The PDK used here is ASAP7 with modified .lib files: the timing, capacitance and power values were changed, while the .lef, .gds and wire RC files are unchanged. All results below are for the modified .lib, and differ from what the original PDK gives.

### src/rtl/mem_arbiter.sv
// mem_arbiter: shares one single-ported memory between the instruction-fetch
// port and the load/store port. Round-robin on ties, registered outputs and
// a wait-state watchdog that completes a stuck access with an error.
module mem_arbiter #(
  parameter int AW      = 32,
  parameter int DW      = 32,
  parameter int TIMEOUT = 16
) (
  input  logic          clk,
  input  logic          reset,
  input  logic          i_req,
  input  logic [AW-1:0] i_addr,
  output logic [DW-1:0] i_rdata,
  output logic          i_ack,
  output logic          i_err,
  input  logic          d_req,
  input  logic          d_we,
  input  logic [AW-1:0] d_addr,
  input  logic [DW-1:0] d_wdata,
  output logic [DW-1:0] d_rdata,
  output logic          d_ack,
  output logic          d_err,
  output logic          m_req,
  output logic          m_we,
  output logic [AW-1:0] m_addr,
  output logic [DW-1:0] m_wdata,
  input  logic [DW-1:0] m_rdata,
  input  logic          m_ack,
  output logic          gnt_d
);

  // Wide enough to hold TIMEOUT-1; the expiry check fires before any wrap.
  localparam int CW = (TIMEOUT < 1) ? 1 : $clog2(TIMEOUT + 1);

  typedef enum logic [2:0] {IDLE, BUSY_I, BUSY_D, RESP_I, RESP_D} state_t;

  state_t          state_reg, state_next;
  logic            last_d_reg, last_d_next;
  logic [CW-1:0]   cnt_reg, cnt_next;
  logic            m_req_reg, m_req_next;
  logic            m_we_reg, m_we_next;
  logic [AW-1:0]   m_addr_reg, m_addr_next;
  logic [DW-1:0]   m_wdata_reg, m_wdata_next;
  logic [DW-1:0]   i_rdata_reg, i_rdata_next;
  logic            i_ack_reg, i_ack_next;
  logic            i_err_reg, i_err_next;
  logic [DW-1:0]   d_rdata_reg, d_rdata_next;
  logic            d_ack_reg, d_ack_next;
  logic            d_err_reg, d_err_next;
  logic            gnt_d_reg, gnt_d_next;
  logic            wd_expire;
  logic            grant_d;

  // Watchdog fires on the last allowed wait cycle; an m_ack in that same
  // cycle takes priority in the FSM below.
  assign wd_expire = (TIMEOUT != 0) && (cnt_reg == CW'(TIMEOUT - 1));

  // Data wins in IDLE if it is alone, or if both wait and fetch went last.
  assign grant_d = d_req && (!i_req || !last_d_reg);

  // State and output registers; reset abandons any transfer in flight.
  always_ff @(posedge clk or negedge reset) begin
    if (!reset) begin
      state_reg   <= IDLE;
      last_d_reg  <= 1'b1;
      cnt_reg     <= '0;
      m_req_reg   <= 1'b0;
      m_we_reg    <= 1'b0;
      m_addr_reg  <= '0;
      m_wdata_reg <= '0;
      i_rdata_reg <= '0;
      i_ack_reg   <= 1'b0;
      i_err_reg   <= 1'b0;
      d_rdata_reg <= '0;
      d_ack_reg   <= 1'b0;
      d_err_reg   <= 1'b0;
      gnt_d_reg   <= 1'b0;
    end else begin
      state_reg   <= state_next;
      last_d_reg  <= last_d_next;
      cnt_reg     <= cnt_next;
      m_req_reg   <= m_req_next;
      m_we_reg    <= m_we_next;
      m_addr_reg  <= m_addr_next;
      m_wdata_reg <= m_wdata_next;
      i_rdata_reg <= i_rdata_next;
      i_ack_reg   <= i_ack_next;
      i_err_reg   <= i_err_next;
      d_rdata_reg <= d_rdata_next;
      d_ack_reg   <= d_ack_next;
      d_err_reg   <= d_err_next;
      gnt_d_reg   <= gnt_d_next;
    end
  end

  // Next-state and next-output logic; acks are single-cycle pulses by default.
  always_comb begin
    state_next   = state_reg;
    last_d_next  = last_d_reg;
    cnt_next     = cnt_reg;
    m_req_next   = m_req_reg;
    m_we_next    = m_we_reg;
    m_addr_next  = m_addr_reg;
    m_wdata_next = m_wdata_reg;
    i_rdata_next = i_rdata_reg;
    i_ack_next   = 1'b0;
    i_err_next   = 1'b0;
    d_rdata_next = d_rdata_reg;
    d_ack_next   = 1'b0;
    d_err_next   = 1'b0;
    case (state_reg)
      IDLE: begin
        if (grant_d) begin
          m_addr_next  = d_addr;
          m_we_next    = d_we;
          m_wdata_next = d_wdata;
          m_req_next   = 1'b1;
          cnt_next     = '0;
          last_d_next  = 1'b1;
          state_next   = BUSY_D;
        end else if (i_req) begin
          m_addr_next  = i_addr;
          m_we_next    = 1'b0;
          m_req_next   = 1'b1;
          cnt_next     = '0;
          last_d_next  = 1'b0;
          state_next   = BUSY_I;
        end
      end
      BUSY_I: begin
        if (m_ack) begin
          m_req_next   = 1'b0;
          m_we_next    = 1'b0;
          i_rdata_next = m_rdata;
          i_ack_next   = 1'b1;
          state_next   = RESP_I;
        end else if (wd_expire) begin
          m_req_next   = 1'b0;
          m_we_next    = 1'b0;
          i_rdata_next = '0;
          i_ack_next   = 1'b1;
          i_err_next   = 1'b1;
          state_next   = RESP_I;
        end else begin
          cnt_next = cnt_reg + 1'b1;
        end
      end
      BUSY_D: begin
        if (m_ack) begin
          m_req_next = 1'b0;
          m_we_next  = 1'b0;
          if (!m_we_reg) begin
            d_rdata_next = m_rdata;
          end
          d_ack_next = 1'b1;
          state_next = RESP_D;
        end else if (wd_expire) begin
          m_req_next   = 1'b0;
          m_we_next    = 1'b0;
          d_rdata_next = '0;
          d_ack_next   = 1'b1;
          d_err_next   = 1'b1;
          state_next   = RESP_D;
        end else begin
          cnt_next = cnt_reg + 1'b1;
        end
      end
      RESP_I, RESP_D: begin
        state_next = IDLE;
      end
      default: begin
        state_next = IDLE;
      end
    endcase
    gnt_d_next = (state_next == BUSY_D) || (state_next == RESP_D);
  end

  assign m_req   = m_req_reg;
  assign m_we    = m_we_reg;
  assign m_addr  = m_addr_reg;
  assign m_wdata = m_wdata_reg;
  assign i_rdata = i_rdata_reg;
  assign i_ack   = i_ack_reg;
  assign i_err   = i_err_reg;
  assign d_rdata = d_rdata_reg;
  assign d_ack   = d_ack_reg;
  assign d_err   = d_err_reg;
  assign gnt_d   = gnt_d_reg;

endmodule

### config.mk
export PLATFORM = asap7
export DESIGN_NAME = mem_arbiter
export DESIGN_NICKNAME = d
export VERILOG_FILES = /design/src/rtl/mem_arbiter.sv
export SDC_FILE = /design/constraint.sdc
export NUM_CORES = 1
export LEC_CHECK = 0
export ABC_AREA = 1
export BUFFER_PORTS_ARGS = -buffer_cell BUFx4_ASAP7_75t_R
export CORE_MARGIN = 1
export CORE_UTILIZATION = 53
export CORNER = WC
export DETAILED_ROUTE_END_ITERATION = 12
export PLACE_DENSITY = 0.82
export SLEW_MARGIN = 20
export SYNTH_ARGS = -nofsm -noshare
export SYNTH_HDL_FRONTEND = slang
export SYNTH_SLANG_ARGS = --single-unit
export WC_NLDM_LIB_FILES = /design/modified/asap7sc7p5t_AO_RVT_SS_nldm_211120.lib /design/modified/asap7sc7p5t_INVBUF_RVT_SS_nldm_220122.lib /design/modified/asap7sc7p5t_OA_RVT_SS_nldm_211120.lib /design/modified/asap7sc7p5t_SIMPLE_RVT_SS_nldm_211120.lib /design/modified/asap7sc7p5t_SEQ_RVT_SS_nldm_220123.lib
### constraint.sdc
# times in ps, capacitances in fF
create_clock -name clk -period 830 [get_ports clk]
set_clock_uncertainty 10 [all_clocks]
set_input_delay 124.5 -clock clk [delete_from_list [all_inputs] [get_ports clk]]
set_output_delay 124.5 -clock clk [all_outputs]
set_load 0.5 [all_outputs]
### asap7_excerpts/config.mk
# Some lines of asap7/config.mk
# The design's config.mk overrides what is set with ?=.
export DONT_USE_CELLS          = *x1p*_ASAP7* *xp*_ASAP7*
export DONT_USE_CELLS          += SDF* ICG*
export IO_PLACER_H             ?= M4
export IO_PLACER_V             ?= M5
export PLACE_DENSITY ?= 0.60
export MIN_ROUTING_LAYER       ?= M2
export MIN_CLK_ROUTING_LAYER   ?= M4
export MAX_ROUTING_LAYER       ?= M7
### asap7_excerpts/tech.lef
# Some lines of asap7/lef/asap7_tech_1x_201209.lef
LAYER M2
  TYPE ROUTING ;
  DIRECTION HORIZONTAL ;
  WIDTH 0.018 ;
  PITCH 0.045 0.036 ;
END M2
LAYER M3
  TYPE ROUTING ;
  DIRECTION VERTICAL ;
  PITCH 0.036 ;
  WIDTH 0.018 ;
END M3
LAYER M4
  TYPE ROUTING ;
  DIRECTION HORIZONTAL ;
  PITCH 0.048 ;
  WIDTH 0.024 ;
END M4
LAYER M5
  TYPE ROUTING ;
  DIRECTION VERTICAL ;
  PITCH 0.048 ;
  WIDTH 0.024 ;
END M5
LAYER M6
  TYPE ROUTING ;
  DIRECTION HORIZONTAL ;
  PITCH 0.064 ;
  WIDTH 0.032 ;
END M6
LAYER M7
  TYPE ROUTING ;
  DIRECTION VERTICAL ;
  PITCH 0.064 ;
  WIDTH 0.032 ;
  TYPE ROUTING ;
  DIRECTION VERTICAL ;
END M7
# Some lines of asap7/lef/asap7sc7p5t_28_R_1x_220121a.lef
SITE asap7sc7p5t
  CLASS CORE ;
  SIZE 0.054 BY 0.270 ;
END asap7sc7p5t
### asap7_excerpts/setRC.tcl
# Some lines of asap7/setRC.tcl
# Resistance in kohm and capacitance in fF, per um of wire. Final timing uses extracted values instead.
set_layer_rc -layer M2 -resistance 4.62311E-02 -capacitance 1.84542E-01
set_layer_rc -layer M3 -resistance 3.63251E-02 -capacitance 1.53955E-01
set_layer_rc -layer M4 -resistance 2.03083E-02 -capacitance 1.89434E-01
set_layer_rc -layer M5 -resistance 1.93005E-02 -capacitance 1.71593E-01
set_layer_rc -layer M6 -resistance 1.18619E-02 -capacitance 1.76146E-01
set_layer_rc -layer M7 -resistance 1.25311E-02 -capacitance 1.47030E-01
set_wire_rc -signal -resistance 3.23151E-02 -capacitance 1.73323E-01
set_wire_rc -clock -resistance 5.13971E-02 -capacitance 1.44549E-01
### asap7_excerpts/modified/cells.lib
/* Modified .lib (not the original ASAP7 values) */
/* An excerpt, not the whole library; the values are the modified ones that the flow read. It holds,
   for a selection of cell families, the type with the most total area after synthesis (run 1). It
   also covers part of the worst setup path after layout (run 1). Delay tables are given for some
   arcs of that path, cut to the rows and columns near its slews and loads. Of an arc's conditions,
   only those that set its delay on the path are kept. The other tables are samples, cut to their
   first index points. All files have the units and conditions of the first. Everything else is left
   out. */
/* /design/modified/asap7sc7p5t_AO_RVT_SS_nldm_211120.lib (modified) */
library (asap7sc7p5t_AO_RVT_SS_nldm_211120) {
  delay_model : table_lookup;
  capacitive_load_unit (1,ff);
  leakage_power_unit : "1pW";
  time_unit : "1ps";
  voltage_unit : "1V";
  input_threshold_pct_fall : 50;
  input_threshold_pct_rise : 50;
  nom_voltage : 0.63;
  output_threshold_pct_fall : 50;
  output_threshold_pct_rise : 50;
  slew_lower_threshold_pct_fall : 10;
  slew_lower_threshold_pct_rise : 10;
  slew_upper_threshold_pct_fall : 90;
  slew_upper_threshold_pct_rise : 90;
  lu_table_template (delay_template_7x7_x1) {
    variable_1 : input_net_transition;
    variable_2 : total_output_net_capacitance;
  }
  cell (AO21x1_ASAP7_75t_R) {
    area : 0.08748;
    leakage_power () {
      value : 3031.58;
    }
    pin (Y) {
      direction : output;
      function : "(A1 * A2) + (B)";
    }
    pin (A1) {
      direction : input;
      capacitance : 0.550521;
    }
    pin (A2) {
      direction : input;
      capacitance : 0.56523;
    }
    pin (B) {
      direction : input;
      capacitance : 0.566181;
    }
  }
  cell (AOI22x1_ASAP7_75t_R) {
    area : 0.1458;
    pin (Y) {
      direction : output;
      function : "(!A1 * !B1) + (!A1 * !B2) + (!A2 * !B1) + (!A2 * !B2)";
      timing () {
        related_pin : "B1";
        timing_sense : negative_unate;
        timing_type : combinational;
        when : "(!A1 * A2 * B2)";
        cell_rise (delay_template_7x7_x1) {
          index_1 ("20, 40, 80");
          index_2 ("0.72, 1.44");
          values ( \
            "31.883, 38.577", \
            "38.6466, 45.8873", \
            "47.8031, 56.5919" \
          );
        }
      }
    }
    pin (A1) {
      direction : input;
      capacitance : 1.05679;
    }
    pin (A2) {
      direction : input;
      capacitance : 1.20064;
    }
    pin (B1) {
      direction : input;
      capacitance : 0.964207;
    }
    pin (B2) {
      direction : input;
      capacitance : 1.11103;
    }
  }
}
/* /design/modified/asap7sc7p5t_INVBUF_RVT_SS_nldm_220122.lib (modified) */
library (asap7sc7p5t_INVBUF_RVT_SS_nldm_211120) {
  lu_table_template (delay_template_7x7_x1) {
    variable_1 : input_net_transition;
    variable_2 : total_output_net_capacitance;
  }
  power_lut_template (power_template_7x7_x1) {
    variable_1 : input_transition_time;
    variable_2 : total_output_net_capacitance;
  }
  cell (BUFx2_ASAP7_75t_R) {
    area : 0.0729;
    leakage_power () {
      value : 3206.03;
    }
    pin (Y) {
      direction : output;
      function : "A";
    }
    pin (A) {
      direction : input;
      capacitance : 0.602735;
    }
  }
  cell (BUFx3_ASAP7_75t_R) {
    area : 0.08748;
    pin (Y) {
      direction : output;
      function : "A";
      timing () {
        related_pin : "A";
        timing_sense : positive_unate;
        timing_type : combinational;
        cell_fall (delay_template_7x7_x1) {
          index_1 ("20, 40, 80");
          index_2 ("5.76, 11.52, 23.04, 46.08");
          values ( \
            "64.9565, 81.5576, 113.023, 175.02", \
            "76.4906, 93.085, 124.326, 186.317", \
            "95.0259, 111.991, 143.414, 204.824" \
          );
        }
      }
    }
    pin (A) {
      direction : input;
      capacitance : 0.699371;
    }
  }
  cell (INVx1_ASAP7_75t_R) {
    area : 0.04374;
    leakage_power () {
      value : 1046.59;
    }
    pin (Y) {
      direction : output;
      function : "!A";
      timing () {
        related_pin : "A";
        timing_sense : negative_unate;
        timing_type : combinational;
        cell_fall (delay_template_7x7_x1) {
          index_1 ("20, 40, 80");
          index_2 ("2.88, 5.76");
          values ( \
            "29.1104, 45.8632", \
            "38.309, 55.047", \
            "52.8334, 73.6128" \
          );
        }
      }
      internal_power () {
        related_pin : "A";
        rise_power (power_template_7x7_x1) {
          index_1 ("5, 10, 20");
          index_2 ("0.72, 1.44, 2.88");
          values ( \
            "0.113137, 0.114883, 0.116125", \
            "0.109902, 0.112392, 0.113855", \
            "0.106197, 0.107918, 0.109752" \
          );
        }
      }
    }
    pin (A) {
      direction : input;
      capacitance : 0.787122;
    }
  }
}
/* /design/modified/asap7sc7p5t_OA_RVT_SS_nldm_211120.lib (modified) */
library (asap7sc7p5t_OA_RVT_SS_nldm_211120) {
  lu_table_template (delay_template_7x7_x1) {
    variable_1 : input_net_transition;
    variable_2 : total_output_net_capacitance;
  }
  cell (OA21x2_ASAP7_75t_R) {
    area : 0.10206;
    leakage_power () {
      value : 2595.51;
    }
    pin (Y) {
      direction : output;
      function : "(A1 * B) + (A2 * B)";
      timing () {
        related_pin : "A1";
        timing_sense : positive_unate;
        timing_type : combinational;
        cell_rise (delay_template_7x7_x1) {
          index_1 ("5, 10, 20");
          index_2 ("1.44, 2.88");
          values ( \
            "44.692, 53.2793", \
            "46.958, 55.5571", \
            "52.0674, 60.6255" \
          );
        }
      }
    }
    pin (A1) {
      direction : input;
      capacitance : 0.677167;
    }
    pin (A2) {
      direction : input;
      capacitance : 0.71666;
    }
    pin (B) {
      direction : input;
      capacitance : 0.701723;
    }
  }
}
/* /design/modified/asap7sc7p5t_SIMPLE_RVT_SS_nldm_211120.lib (modified) */
library (asap7sc7p5t_SIMPLE_RVT_SS_nldm_211120) {
  lu_table_template (delay_template_7x7_x1) {
    variable_1 : input_net_transition;
    variable_2 : total_output_net_capacitance;
  }
  power_lut_template (power_template_7x7_x1) {
    variable_1 : input_transition_time;
    variable_2 : total_output_net_capacitance;
  }
  cell (AND2x2_ASAP7_75t_R) {
    area : 0.08748;
    leakage_power () {
      value : 2755.32;
    }
    pin (Y) {
      direction : output;
      function : "(A * B)";
      timing () {
        related_pin : "B";
        timing_sense : positive_unate;
        timing_type : combinational;
        cell_fall (delay_template_7x7_x1) {
          index_1 ("80, 160");
          index_2 ("1.44, 2.88");
          values ( \
            "75.4742, 82.7801", \
            "97.6292, 105.491" \
          );
        }
      }
    }
    pin (A) {
      direction : input;
      capacitance : 0.425121;
    }
    pin (B) {
      direction : input;
      capacitance : 0.465869;
    }
  }
  cell (NAND2x1_ASAP7_75t_R) {
    area : 0.08748;
    leakage_power () {
      value : 1111.69;
    }
    pin (Y) {
      direction : output;
      function : "(!A) + (!B)";
      timing () {
        related_pin : "B";
        timing_sense : negative_unate;
        timing_type : combinational;
        cell_rise (delay_template_7x7_x1) {
          index_1 ("80, 160");
          index_2 ("0.72, 1.44");
          values ( \
            "36.62, 46.7815", \
            "49.1136, 63.1601" \
          );
        }
      }
      internal_power () {
        related_pin : "B";
        rise_power (power_template_7x7_x1) {
          index_1 ("5, 10, 20");
          index_2 ("0.72, 1.44, 2.88");
          values ( \
            "0.131609, 0.135725, 0.13872", \
            "0.126204, 0.131358, 0.134928", \
            "0.122006, 0.124787, 0.129991" \
          );
        }
      }
    }
    pin (A) {
      direction : input;
      capacitance : 0.971144;
    }
    pin (B) {
      direction : input;
      capacitance : 0.970666;
    }
  }
  cell (NOR2x1_ASAP7_75t_R) {
    area : 0.08748;
    leakage_power () {
      value : 1366.06;
    }
    pin (Y) {
      direction : output;
      function : "(!A * !B)";
    }
    pin (A) {
      direction : input;
      capacitance : 1.18466;
    }
    pin (B) {
      direction : input;
      capacitance : 1.20412;
    }
  }
  cell (NOR2x2_ASAP7_75t_R) {
    area : 0.1458;
    pin (Y) {
      direction : output;
      function : "(!A * !B)";
      timing () {
        related_pin : "B";
        timing_sense : negative_unate;
        timing_type : combinational;
        cell_fall (delay_template_7x7_x1) {
          index_1 ("40, 80, 160");
          index_2 ("2.88, 5.76, 11.52");
          values ( \
            "34.5674, 45.3519, 64.0859", \
            "47.0325, 61.9289, 84.4086", \
            "64.7753, 85.6009, 116.683" \
          );
        }
      }
    }
    pin (A) {
      direction : input;
      capacitance : 2.28076;
    }
    pin (B) {
      direction : input;
      capacitance : 2.4283;
    }
  }
  cell (OR3x1_ASAP7_75t_R) {
    area : 0.08748;
    leakage_power () {
      value : 1153.67;
    }
    pin (Y) {
      direction : output;
      function : "(A) + (B) + (C)";
      timing () {
        related_pin : "A";
        timing_sense : positive_unate;
        timing_type : combinational;
        cell_rise (delay_template_7x7_x1) {
          index_1 ("5, 10, 20");
          index_2 ("0.72, 1.44");
          values ( \
            "29.6462, 37.1567", \
            "32.3338, 39.8812", \
            "37.6937, 45.201" \
          );
        }
      }
    }
    pin (A) {
      direction : input;
      capacitance : 0.697457;
    }
    pin (B) {
      direction : input;
      capacitance : 0.648847;
    }
    pin (C) {
      direction : input;
      capacitance : 0.649508;
    }
  }
  cell (TIEHIx1_ASAP7_75t_R) {
    area : 0.04374;
    leakage_power () {
      value : 1.23009;
    }
    pin (H) {
      direction : output;
      function : "1";
    }
  }
  cell (XOR2x2_ASAP7_75t_R) {
    area : 0.16038;
    leakage_power () {
      value : 4180.24;
    }
    pin (Y) {
      direction : output;
      function : "(A * !B) + (!A * B)";
      timing () {
        related_pin : "A";
        timing_sense : positive_unate;
        timing_type : combinational;
        when : "!B";
        cell_rise (delay_template_7x7_x1) {
          index_1 ("5, 10, 20");
          index_2 ("1.44, 2.88");
          values ( \
            "52.1585, 61.7992", \
            "54.4584, 64.0785", \
            "58.4203, 68.04" \
          );
        }
      }
    }
    pin (A) {
      direction : input;
      capacitance : 1.06754;
    }
    pin (B) {
      direction : input;
      capacitance : 1.13546;
    }
  }
}
/* /design/modified/asap7sc7p5t_SEQ_RVT_SS_nldm_220123.lib (modified) */
library (asap7sc7p5t_SEQ_RVT_SS_nldm_220123) {
  lu_table_template (delay_template_7x7) {
    variable_1 : input_net_transition;
    variable_2 : total_output_net_capacitance;
  }
  power_lut_template (passive_power_template_7x1) {
    variable_1 : input_transition_time;
  }
  cell (DFFASRHQNx1_ASAP7_75t_R) {
    area : 0.37908;
    leakage_power () {
      value : 3884.26;
    }
    pin (QN) {
      direction : output;
      function : "IQN";
      timing () {
        related_pin : "CLK";
        timing_sense : non_unate;
        timing_type : rising_edge;
        cell_fall (delay_template_7x7) {
          index_1 ("20, 40, 80, 160");
          index_2 ("2.88, 5.76");
          values ( \
            "164.15, 194.967", \
            "174.52, 205.317", \
            "191.1, 221.928", \
            "214.59, 245.423" \
          );
        }
      }
    }
    pin (CLK) {
      direction : input;
      capacitance : 0.494739;
      internal_power () {
        when : "(!D * !RESETN * !SETN * !QN)";
        rise_power (passive_power_template_7x1) {
          index_1 ("5, 10, 20");
          values ( \
            "0.210145, 0.208589, 0.206124" \
          );
        }
      }
    }
    pin (D) {
      direction : input;
      capacitance : 0.601705;
    }
    pin (RESETN) {
      direction : input;
      capacitance : 0.802588;
    }
    pin (SETN) {
      direction : input;
      capacitance : 1.17011;
    }
    ff (IQN,IQNN) {
      clear : "!SETN";
      clocked_on : "CLK";
      next_state : "!D";
      preset : "!RESETN";
    }
  }
}
(results with the modified .lib)
# Use of the excerpt's cells after synthesis (run 1)
# synth_cell_usage
cell_type,n,area_um2
DFFASRHQNx1,143,54.208
NAND2x1,124,10.848
INVx1,183,8.004
NOR2x1,72,6.299
AO21x1,65,5.686
AOI22x1,32,4.666
AND2x2,32,2.799
BUFx2,29,2.114
XOR2x2,3,0.481
BUFx3,4,0.350
NOR2x2,2,0.292
OA21x2,2,0.204
OR3x1,1,0.087
TIEHIx1,1,0.044
types not in the excerpt (9),116,17.831
total,809,113.914

# Cell delays on the worst setup path of the routed design (run 1)
# Loads are pin plus wire capacitance. Wire resistance can move a delay away from a plain table lookup.
# layout_launch
kind,reg-to-reg
launch_clk_at_ps,238.6
# layout_path_arcs
cell_type,arc,edges,input_wire_delay_ps,input_slew_ps,fanout,load_fF,arc_delay_ps
DFFASRHQNx1,CLK->QN,rise->fall,0.0,45.9,4,4.62,195.1
NAND2x1,B->Y,fall->rise,0.8,120.5,1,0.84,44.9
INVx1,A->Y,rise->fall,0.0,51.1,2,3.12,43.7
NAND2x2,B->Y,fall->rise,0.2,50.8,3,4.94,47.4
NOR2x2,B->Y,rise->fall,0.4,81.7,2,3.00,48.0
BUFx3,A->Y,fall->fall,0.1,47.7,33,21.42,117.3
AND2x2,B->Y,fall->fall,11.7,146.7,1,1.13,92.3
AOI22x1,B1->Y,fall->rise,0.1,28.0,1,1.04,37.6
BUFx2,A->Y,rise->rise,0.1,74.6,1,1.01,72.9
# layout_path_end
t_arrival_ps,951.5
required_time_ps,1011.5
path_slack_ps,60.0

(results with the modified .lib)
==> summary.txt, run 1 <==
Outcome
  • Status: complete, no violations

Global routing
  • Total congestion overflow: 0
  • Vias in the first global route: 8770
  • Total GRT Usage: 12.4%
  • Largest net degree at the start of global routing: 79
  • Global-route wire length before repair: 4460 um

Floorplanning
  • Cell Rows: 54
  • Die Area: 278 um2
  • Die Ht: 16.7 um
  • IO Pins: 269
  • Die extent in x: 16.7 um
  • Core area: 213 um2
  • Starting Density: 53.4%

Routing
  • Vias: 9131
  • Drt first pass iters: 4
  • Starting DRT DRC Count: 174
  • Vias per cell: 5.94
  • Drt total wl: 2800 um
  • Post-route DRC violation count: 0
  • Final ANT Viol Nets: 0
  • DR WL/cell: 1.82 um

Timing
  • Fmax: 1.30 GHz
  • Slew headroom: 21.7%
  • Unrepaired setup endpoints after global routing: no
  • Measured slew at the worst slew-check pin: 251 ps
  • Tcrit/Tclk final: 92.8%
  • Final setup fails: 0
  • Worst hold margin: 6.02 ps
  • Final hold violation count: 0
  • Slew Limit Fails: 0
  • Final worst setup slack: 60.0 ps
  • Final worst path period need: 770 ps
  • Setup_tns: 0 ps

Clock tree
  • CTS tree: done
  • CTS Buffer Depth: 2
  • Root Driver: BUFx4
  • Worst-skew pair later-pin latency: 239 ps
  • H-tree Lvls: 4
  • TritonCTS Sinks: 143
  • Clock-pin slew on the worst setup and hold paths: 47 ps
  • CTS Buf Count: 17

Yosys
  • Mapped Area: 114 um2
  • Post-synth ARST share: 100%
  • Synthesized flop and latch total: 143
  • Synth warn: 1
  • Seq/Total Area, Yosys: 47.6%
  • Avg Inst Size Synth: 0.141 um2
  • Cells after synthesis: 809
  • Post-synthesis cell type count: 23
  • Ys flop type: DFFASRHQNx1

Finish
  • Final #Nets: 1550
  • Post-route insts no fill: 1537
  • Diode count: 0
  • Area Overhead vs Synth: 49.4%
  • Layout cell share with drive strength beyond 1: 43.5%

Worst setup path
  • Required time of the critical path: 1012 ps
  • CP Launch Type: register
  • R2r setup slk: 60 ps
  • Worst r2r src: d_ack
  • CP cell instances: NAND2x1 -> INVx1 -> NAND2x2 -> NOR2x2 -> BUFx3 -> AND2x2 -> AOI22x1 -> BUFx2
  • Crit. End Element: register
  • Critical path class: register to register
  • Worst path slowest cell: DFFASRHQNx1
  • Worst R2R End: m_addr[12]
  • Critical-path maximum fanout: 33
  • CP max stage delay: 195 ps
  • Worst path arrival time: 951 ps
  • R2R depth: 8

Placement
  • Detail Placement HPWL: 1840 um
  • Final GP Congestion: 0.554
  • DP Cell Count: 1302
  • DP Worst Slack: 135 ps
  • PortBufs: 268

Power and ir drop
  • Power Dens Cells: 5680 mW/mm2
  • Peak VDD IR: 2740 uV
  • Leakage: 2550 nW

Run
  • Max-cap violations: 0

Min path
  • Hold Crit Class: input pin to asynchronous set/reset pin
## cell type report
type                       instances  area, um2
tap                              108       3.15
clock buffer                      23       4.56
sequential                       143       54.2
multi-input combinational        442       47.9
timing repair buffer             486       45.3
tie                              143       6.25
fill                             904       43.2
clock inverter                     9      0.700
inverter                         183       8.06
## worst max-delay path by stage
stage,from,end,slack [ps],cells after the start
floorplan,cnt_reg[1],d_rdata[10],139,8
global placement,d_ack,m_addr[17],147,7
detailed placement,cnt_reg[0],d_rdata[14],135,6
CTS,d_ack,m_addr[8],74,8
global route,d_ack,m_addr[16],30,8
finish,d_ack,m_addr[12],60,8
## cell usage in the layout (no fill, tap or decap), types with 6 or more instances in the layout
cell / synthesis / final
BUFx4: 0 / 268
BUFx2: 29 / 203
INVx1: 183 / 181
DFFASRHQNx1: 143 / 143
TIEHIx1: 1 / 143
NAND2x1: 124 / 124
NOR2x1: 72 / 72
AO21x1: 65 / 65
NAND2x2: 62 / 62
NAND3x1: 40 / 40
AND2x2: 32 / 32
AOI22x1: 32 / 32
BUFx10: 0 / 20
INVx3: 0 / 6
## report_power, final
group          internal (W)  total (W)  switching, W
Sequential         0.000261   0.000312     0.0000509
Combinational      0.000250   0.000494      0.000242
Clock             0.0000848   0.000160     0.0000751
Total              0.000595   0.000966      0.000368
## cell families (layout without fill, tap and decap cells)
| kind of cell | count (synthesis) | in the layout | synth area share [%] |
|---|---|---|---|
| other cells | 1 | 143 | 0.0384 |
| buf+inv | 223 | 701 | 10.4 |
| compound gates | 104 | 104 | 9.78 |
| simple gates | 335 | 335 | 31.8 |
| flops | 143 | 143 | 47.6 |
| xor+xnor | 3 | 3 | 0.422 |
## synthesized netlist by cell type (4+ instances only)
master         n  area, um2
NAND2x2       62       9.04
INVx1        183       8.00
AND2x2        32       2.80
BUFx3          4      0.350
BUFx2         29       2.11
DFFASRHQNx1  143       54.2
AOI22x1       32       4.67
NOR2x1        72       6.30
AOI21x1        4      0.467
AO21x1        65       5.69
NAND2x1      124       10.8
NAND3x1       40       6.42
## critical path, delay by kind of cell (launching register included)
kind / cells / cell delay [ps]
and+or+nand+nor: 4 / 233
AOI/OAI and AO/OA: 1 / 38
buffers and inverters: 3 / 234
DFF: 1 / 195
## per-stage QoR
| step | instance area [um2] | utilization, % | total power, W |
|---|---|---|---|
| floorplan | 120 | - | 0.000604 |
| global placement | 149 | 69.9 | 0.000762 |
| detailed placement | 149 | 69.9 | 0.000768 |
| CTS | 169 | 79.2 | 0.000961 |
| global route | 170 | 79.7 | 0.00100 |
| finish | 170 | 79.7 | 0.000966 |
## timing repair
| item | CTS | global route |
|---|---|---|
| setup buffers | 0 | 0 |
| endpoints found under the hold margin | 207 | 0 |
| hold buffers | 199 | 0 |
## metal layers
| metal | vias to the layer above | wire, um | track usage [%] |
|---|---|---|---|
| M6 | 0 | 1 | 0 |
| M2 | 4809 | 888 | 26.3 |
| M5 | 2 | 135 | 3.88 |
| M4 | 172 | 355 | 4.92 |
| M7 | - | 0 | 0 |
| M3 | 685 | 1420 | 25.8 |
| M1 | 3463 | - | - |
Power figures use the tool's default switching activity.
==> inputs of run 2 (changes only) <==
--- a/config.mk
+++ b/config.mk
@@ -7,6 +7,8 @@
 export LEC_CHECK = 0
 export ABC_AREA = 1
 export BUFFER_PORTS_ARGS = -buffer_cell BUFx4_ASAP7_75t_R
+export CAP_MARGIN = 10
+export CORE_ASPECT_RATIO = 0.5
 export CORE_MARGIN = 1
 export CORE_UTILIZATION = 53
 export CORNER = WC
==> constraint.sdc (replaced) <==
# times in ps, capacitances in fF
create_clock -name clk -period 807 [get_ports clk]
set_clock_uncertainty 10 [all_clocks]
set_input_delay 121.05 -clock clk [delete_from_list [all_inputs] [get_ports clk]]
set_output_delay 121.05 -clock clk [all_outputs]
set_load 0.5 [all_outputs]
(results with the modified .lib)
==> run 2 against run 1 <==
Net effect: sequential power grew 3%; die area grew 1.3%; global-route usage shrank 0.095 points; utilization grew 0.21 points; total power grew 1.6%; largest cell class unchanged.
==> summary.txt, run 2 (synthesis results as in run 1) <==
Worst setup path
  • Crit-path leading delay family: buffers and inverters
  • CP cell instances: NOR2x1 -> NAND3x2 -> AOI21x1 -> BUFx6f -> BUFx12f -> BUFx10 -> NAND3x1 -> NAND2x2
  • Critical path class: register to register
  • Worst path arrival time: 957 ps
  • CP max stage delay: 184 ps
  • Crit. End Element: register
  • Buffer and inverter count on the worst path: 3
  • Required time of the critical path: 986 ps
  • Worst path slowest cell: DFFASRHQNx1
  • CP Launch Type: register
  • Critical-path maximum fanout: 14

Clock tree
  • Root Driver: BUFx4
  • CTS Buf Count: 17
  • Clock-pin slew on the worst setup and hold paths: 44 ps
  • H-tree Lvls: 4
  • CTS tree: done
  • CTS Buffer Depth: 2
  • TritonCTS Sinks: 143
  • Worst-skew pair later-pin latency: 239 ps

Placement
  • Detail Placement HPWL: 1830 um
  • Final GP Congestion: 0.547
  • DP Worst Slack: 93.4 ps
  • PortBufs: 268

Routing
  • Vias: 9214
  • M2 wire length: 880 um
  • Starting DRT DRC Count: 202
  • WL M4: 292 um
  • M3 routed WL: 1450 um
  • Vias per cell: 6.08
  • DR WL/cell: 1.85 um
  • Post-route DRC violation count: 0
  • Final ANT Viol Nets: 0
  • Drt first pass iters: 4
  • Drt total wl: 2810 um

Timing
  • Measured slew at the worst slew-check pin: 250 ps
  • Slew Limit Fails: 0
  • Final hold violation count: 0
  • Final worst path period need: 778 ps
  • Final worst setup slack: 29.4 ps
  • Slew headroom: 21.8%
  • Fmax: 1.29 GHz
  • Setup_tns: 0 ps
  • Final setup fails: 0
  • Unrepaired setup endpoints after global routing: no
  • Tcrit/Tclk final: 96.4%

Floorplanning
  • IO Pins: 269
  • Die Area: 281 um2
  • Core area: 212 um2
  • Starting Density: 53.7%
  • Die Ht: 12.4 um
  • Cell Rows: 38
  • Die extent in x: 22.7 um

Power and ir drop
  • Leakage: 2570 nW
  • Peak VDD IR: 2520 uV
  • Power Dens Cells: 5790 mW/mm2

Global routing
  • M4 Resource Use GR: 4.45%
  • GRT busiest layer: M3
  • Global-route wire length before repair: 4450 um
  • Total congestion overflow: 0
  • Vias in the first global route: 9320
  • GRT M3 Usage: 27.1%
  • Total GRT Usage: 12.3%
  • M2 usage: 24.2%
  • Largest net degree at the start of global routing: 88

Run
  • Max-cap violations: 0

Finish
  • Most common cell after layout, fill and taps aside: BUFx4
  • Final #Nets: 1560
  • Sequential cell area: 54.2 um2
  • Layout cell share with drive strength beyond 1: 43.9%
  • Area Overhead vs Synth: 48.9%
  • Diode count: 0
  • Filler cell count: 936
  • Most frequent cells in the layout: BUFx4 (268), BUFx2 (209), INVx1 (181), DFFASRHQNx1 (143), TIEHIx1 (143)
  • Multi-input gate area in the final layout: 47.9 um2

Outcome
  • Status: complete, no violations

Min path
  • Hold Crit Class: input pin to register
## run 2: changes by cell type in the layout (fill, tap and decap cells not counted), sizes merged
cell  delta
BUF     +12
INV      -2
## run 2: worst paths after layout
path | start | end | slack [ps] | cells after the start
min | d_req | state_reg[0] | 25 | 5
min reg2reg | d_rdata[31] | d_rdata[31] | 149 | 3
max in group asynchronous | reset | last_d_reg | 401 | 7
max reg2reg | cnt_reg[2] | d_rdata[20] | 29 | 8
max | cnt_reg[2] | d_rdata[20] | 29 | 8
min in group asynchronous | reset | i_rdata[11] | 49 | 5
## run 2: layout make-up
| class | instances | area share (%) |
|---|---|---|
| sequential | 143 | 32.0 |
| multi-input combinational | 442 | 28.2 |
| tap | 76 | 1.31 |
| clock inverter | 7 | 0.249 |
| inverter | 183 | 4.75 |
| clock buffer | 25 | 2.51 |
| timing repair buffer | 496 | 27.3 |
| tie | 143 | 3.69 |
## run 2: stage by stage
step           std cells  hold slack (ps)  area [um2]  total power, W  utilization [%]
2_1_floorplan        951             46.8         120        0.000621                -
3_3_place_gp        1270              124         148        0.000782             69.7
3_5_place_dp        1270              124         148        0.000789             69.7
4_1_cts             1502             19.0         167        0.000971             78.8
5_1_grt             1515             14.0         170         0.00102             80.0
6_report            1515             25.4         170        0.000982             80.0
## run 2: power by group
part	switching, W	total, W	internal, W
clock network	0.0000696	0.000148	0.0000787
logic	0.000251	0.000513	0.000260
registers	0.0000517	0.000320	0.000268
total	0.000373	0.000982	0.000606
## run 2: per-layer routing
metal  vias to the layer above  part of all wire [%]
M1                        3483                     -
M2                        4871                    31
M5                           0                   6.5
M4                         207                    10
M3                         653                    52
M7                           -                     0
M6                           0                     0
## run 2: tightest hold or removal path, delay by kind of cell
kind	cells	cell delay [ps]
AND/OR/NAND/NOR	1	34
AO/OA/AOI/OAI	1	29
buffers and inverters	3	131
## run 2: what timing repair did
action,4_1_cts,5_1_grt
hold buffers,200,2
setup buffers,0,1
endpoints found under the setup margin,0,11
endpoints found under the hold margin,218,5
==> inputs of run 3 (changes only) <==
--- a/config.mk
+++ b/config.mk
@@ -6,14 +6,14 @@
 export NUM_CORES = 1
 export LEC_CHECK = 0
 export ABC_AREA = 1
-export BUFFER_PORTS_ARGS = -buffer_cell BUFx4_ASAP7_75t_R
 export CAP_MARGIN = 10
 export CORE_ASPECT_RATIO = 0.5
 export CORE_MARGIN = 1
-export CORE_UTILIZATION = 53
+export CORE_UTILIZATION = 60
 export CORNER = WC
 export DETAILED_ROUTE_END_ITERATION = 12
-export PLACE_DENSITY = 0.82
+export DONT_BUFFER_PORTS = 1
+export PLACE_DENSITY = 0.78
 export SLEW_MARGIN = 20
 export SYNTH_ARGS = -nofsm -noshare
 export SYNTH_HDL_FRONTEND = slang
(results with the modified .lib)
==> run 3 against run 2 <==
Net effect: sequential share of layout area grew 3.9 points; final cell count shrank 11%; critical path type unchanged; worst setup slack lost 9.1 ps; highest routed layer unchanged; first-iteration DRC count shrank 32%.
==> summary.txt, run 3 (synthesis results as in run 1) <==
Outcome
  • Status: complete, no violations

Routing
  • Drt total wl: 2980 um
  • Vias: 8955
  • DR WL/cell: 2.20 um
  • Post-route DRC violation count: 0
  • Final ANT Viol Nets: 0
  • Drt first pass iters: 4
  • Starting DRT DRC Count: 137
  • Vias per cell: 6.61

Global routing
  • GRT busiest layer: M2
  • M2 usage: 25.7%
  • Total GRT Usage: 12.7%
  • GRT M3 Usage: 25.6%
  • Vias in the first global route: 7927
  • Global-route wire length before repair: 4080 um
  • M4 Resource Use GR: 6.87%
  • Total congestion overflow: 0
  • Largest net degree at the start of global routing: 143

Worst setup path
  • R2R depth: 8
  • Crit. End Element: register
  • Critical path class: register to register
  • Worst path arrival time: 1003 ps
  • Required time of the critical path: 1024 ps
  • CP max stage delay: 200 ps
  • Critical-path maximum fanout: 24
  • CP Launch Type: register
  • R2r setup slk: 20 ps
  • Worst path slowest cell: DFFASRHQNx1
  • CP cell instances: NAND2x1 -> INVx1 -> NAND2x2 -> NOR2x2 -> INVx3 -> BUFx6f -> AOI22x1 -> BUFx2

Power and ir drop
  • Sequential power share: 35.5%
  • Power Internal: 0.000539 W
  • Peak VDD IR: 2250 uV
  • Sw power: 0.000372 W
  • Power Dens Cells: 6050 mW/mm2
  • Comb pwr share: 46.3%
  • Sw Share: 40.7%
  • Clock share of power: 18.2%
  • Leakage: 1950 nW
  • Pwr Total: 0.000913 W

Floorplanning
  • Die Ht: 11.7 um
  • Core area: 184 um2
  • Die extent in x: 21.5 um
  • Die Area: 252 um2
  • Cell Rows: 35
  • IO Pins: 269
  • Starting Density: 62.0%

Clock tree
  • Worst-skew pair later-pin latency: 239 ps
  • CTS Buffer Depth: 2
  • H-tree Lvls: 4
  • CTS tree: done
  • Clock-pin slew on the worst setup and hold paths: 46 ps
  • TritonCTS Sinks: 143
  • CTS Buf Count: 17
  • Root Driver: BUFx4

Min path
  • WHS Path Cells: 5
  • Hold Crit Class: input pin to register

Timing
  • Unrepaired setup endpoints after global routing: no
  • Fmax: 1.27 GHz
  • Slew headroom: 25.4%
  • Setup_tns: 0 ps
  • Worst hold margin: 6.78 ps
  • Final setup fails: 0
  • Final worst setup slack: 20.3 ps
  • Slew Limit Fails: 0
  • Final hold violation count: 0
  • Final worst path period need: 787 ps
  • Tcrit/Tclk final: 97.5%
  • Measured slew at the worst slew-check pin: 239 ps

Placement
  • PortBufs: 0
  • Detail Placement HPWL: 1660 um
  • Final GP Congestion: 0.590
  • DP Worst Slack: 82.9 ps

Finish
  • Layout cell share with drive strength beyond 1: 37.1%
  • Final #Nets: 1405
  • Most frequent cells in the layout: BUFx2 (326), INVx1 (181), DFFASRHQNx1 (143), TIEHIx1 (143), NAND2x1 (124)
  • Diode count: 0
  • Area Overhead vs Synth: 32.6%
  • Filler cell count: 717
  • Most common cell after layout, fill and taps aside: BUFx2

Run
  • Max-cap violations: 0
run 3: what timing repair did:
item | CTS | global route
endpoints found under the setup margin | 0 | 4
hold buffers | 206 | 116
hold endpoints to repair | 283 | 135
setup buffers | 0 | 0
run 3: power by group through the flow:
stage | logic, W | registers [W] | clock network, W
3_5_place_dp | 0.000332 | 0.000325 | 0
5_1_grt | 0.000443 | 0.000327 | 0.000173
3_3_place_gp | 0.000327 | 0.000324 | 0
6_report | 0.000423 | 0.000324 | 0.000166
4_1_cts | 0.000398 | 0.000321 | 0.000167
2_1_floorplan | 0.000301 | 0.000319 | 0
run 3: area by class of cell:
class / instances / area, um2 / share of cell area [%]
Sequential cell: 143 / 54.2 / 35.9
Multi-Input combinational cell: 442 / 47.9 / 31.7
Timing Repair Buffer: 341 / 27.2 / 18.0
Inverter: 183 / 8.06 / 5.34
Tie cell: 143 / 6.25 / 4.14
Clock buffer: 26 / 4.99 / 3.30
Tap cell: 70 / 2.04 / 1.35
Clock inverter: 6 / 0.408 / 0.270
run 3: critical path, delay by kind of cell (launching register included):
family	cells	cell delay [ps]
AOI/OAI and AO/OA	1	49
buffers and inverters	4	355
DFF	1	200
and+or+nand+nor	3	148
run 3: through the flow:
stage / instance area (um2) / std cells / utilization, %
after global placement: 120 / 994 / 65.3
after floorplan: 120 / 951 / -
after CTS: 141 / 1232 / 76.5
after global routing: 151 / 1354 / 82.2
final: 151 / 1354 / 82.2
after detailed placement: 120 / 994 / 65.3
run 3: per-layer routing:
layer,vias to the layer above,routed length [um]
M3,906,1470
M1,3173,-
M5,0,198
M6,0,0
M4,210,461
M7,-,0
M2,4666,854
run 3: final timing paths:
path                        startpoint     endpoint
max                              d_ack   m_addr[13]
min                        m_rdata[23]  i_rdata[23]
max reg2reg                      d_ack   m_addr[13]
min reg2reg                 last_d_reg   last_d_reg
max in group asynchronous        reset   m_addr[21]
min in group asynchronous        reset   last_d_reg
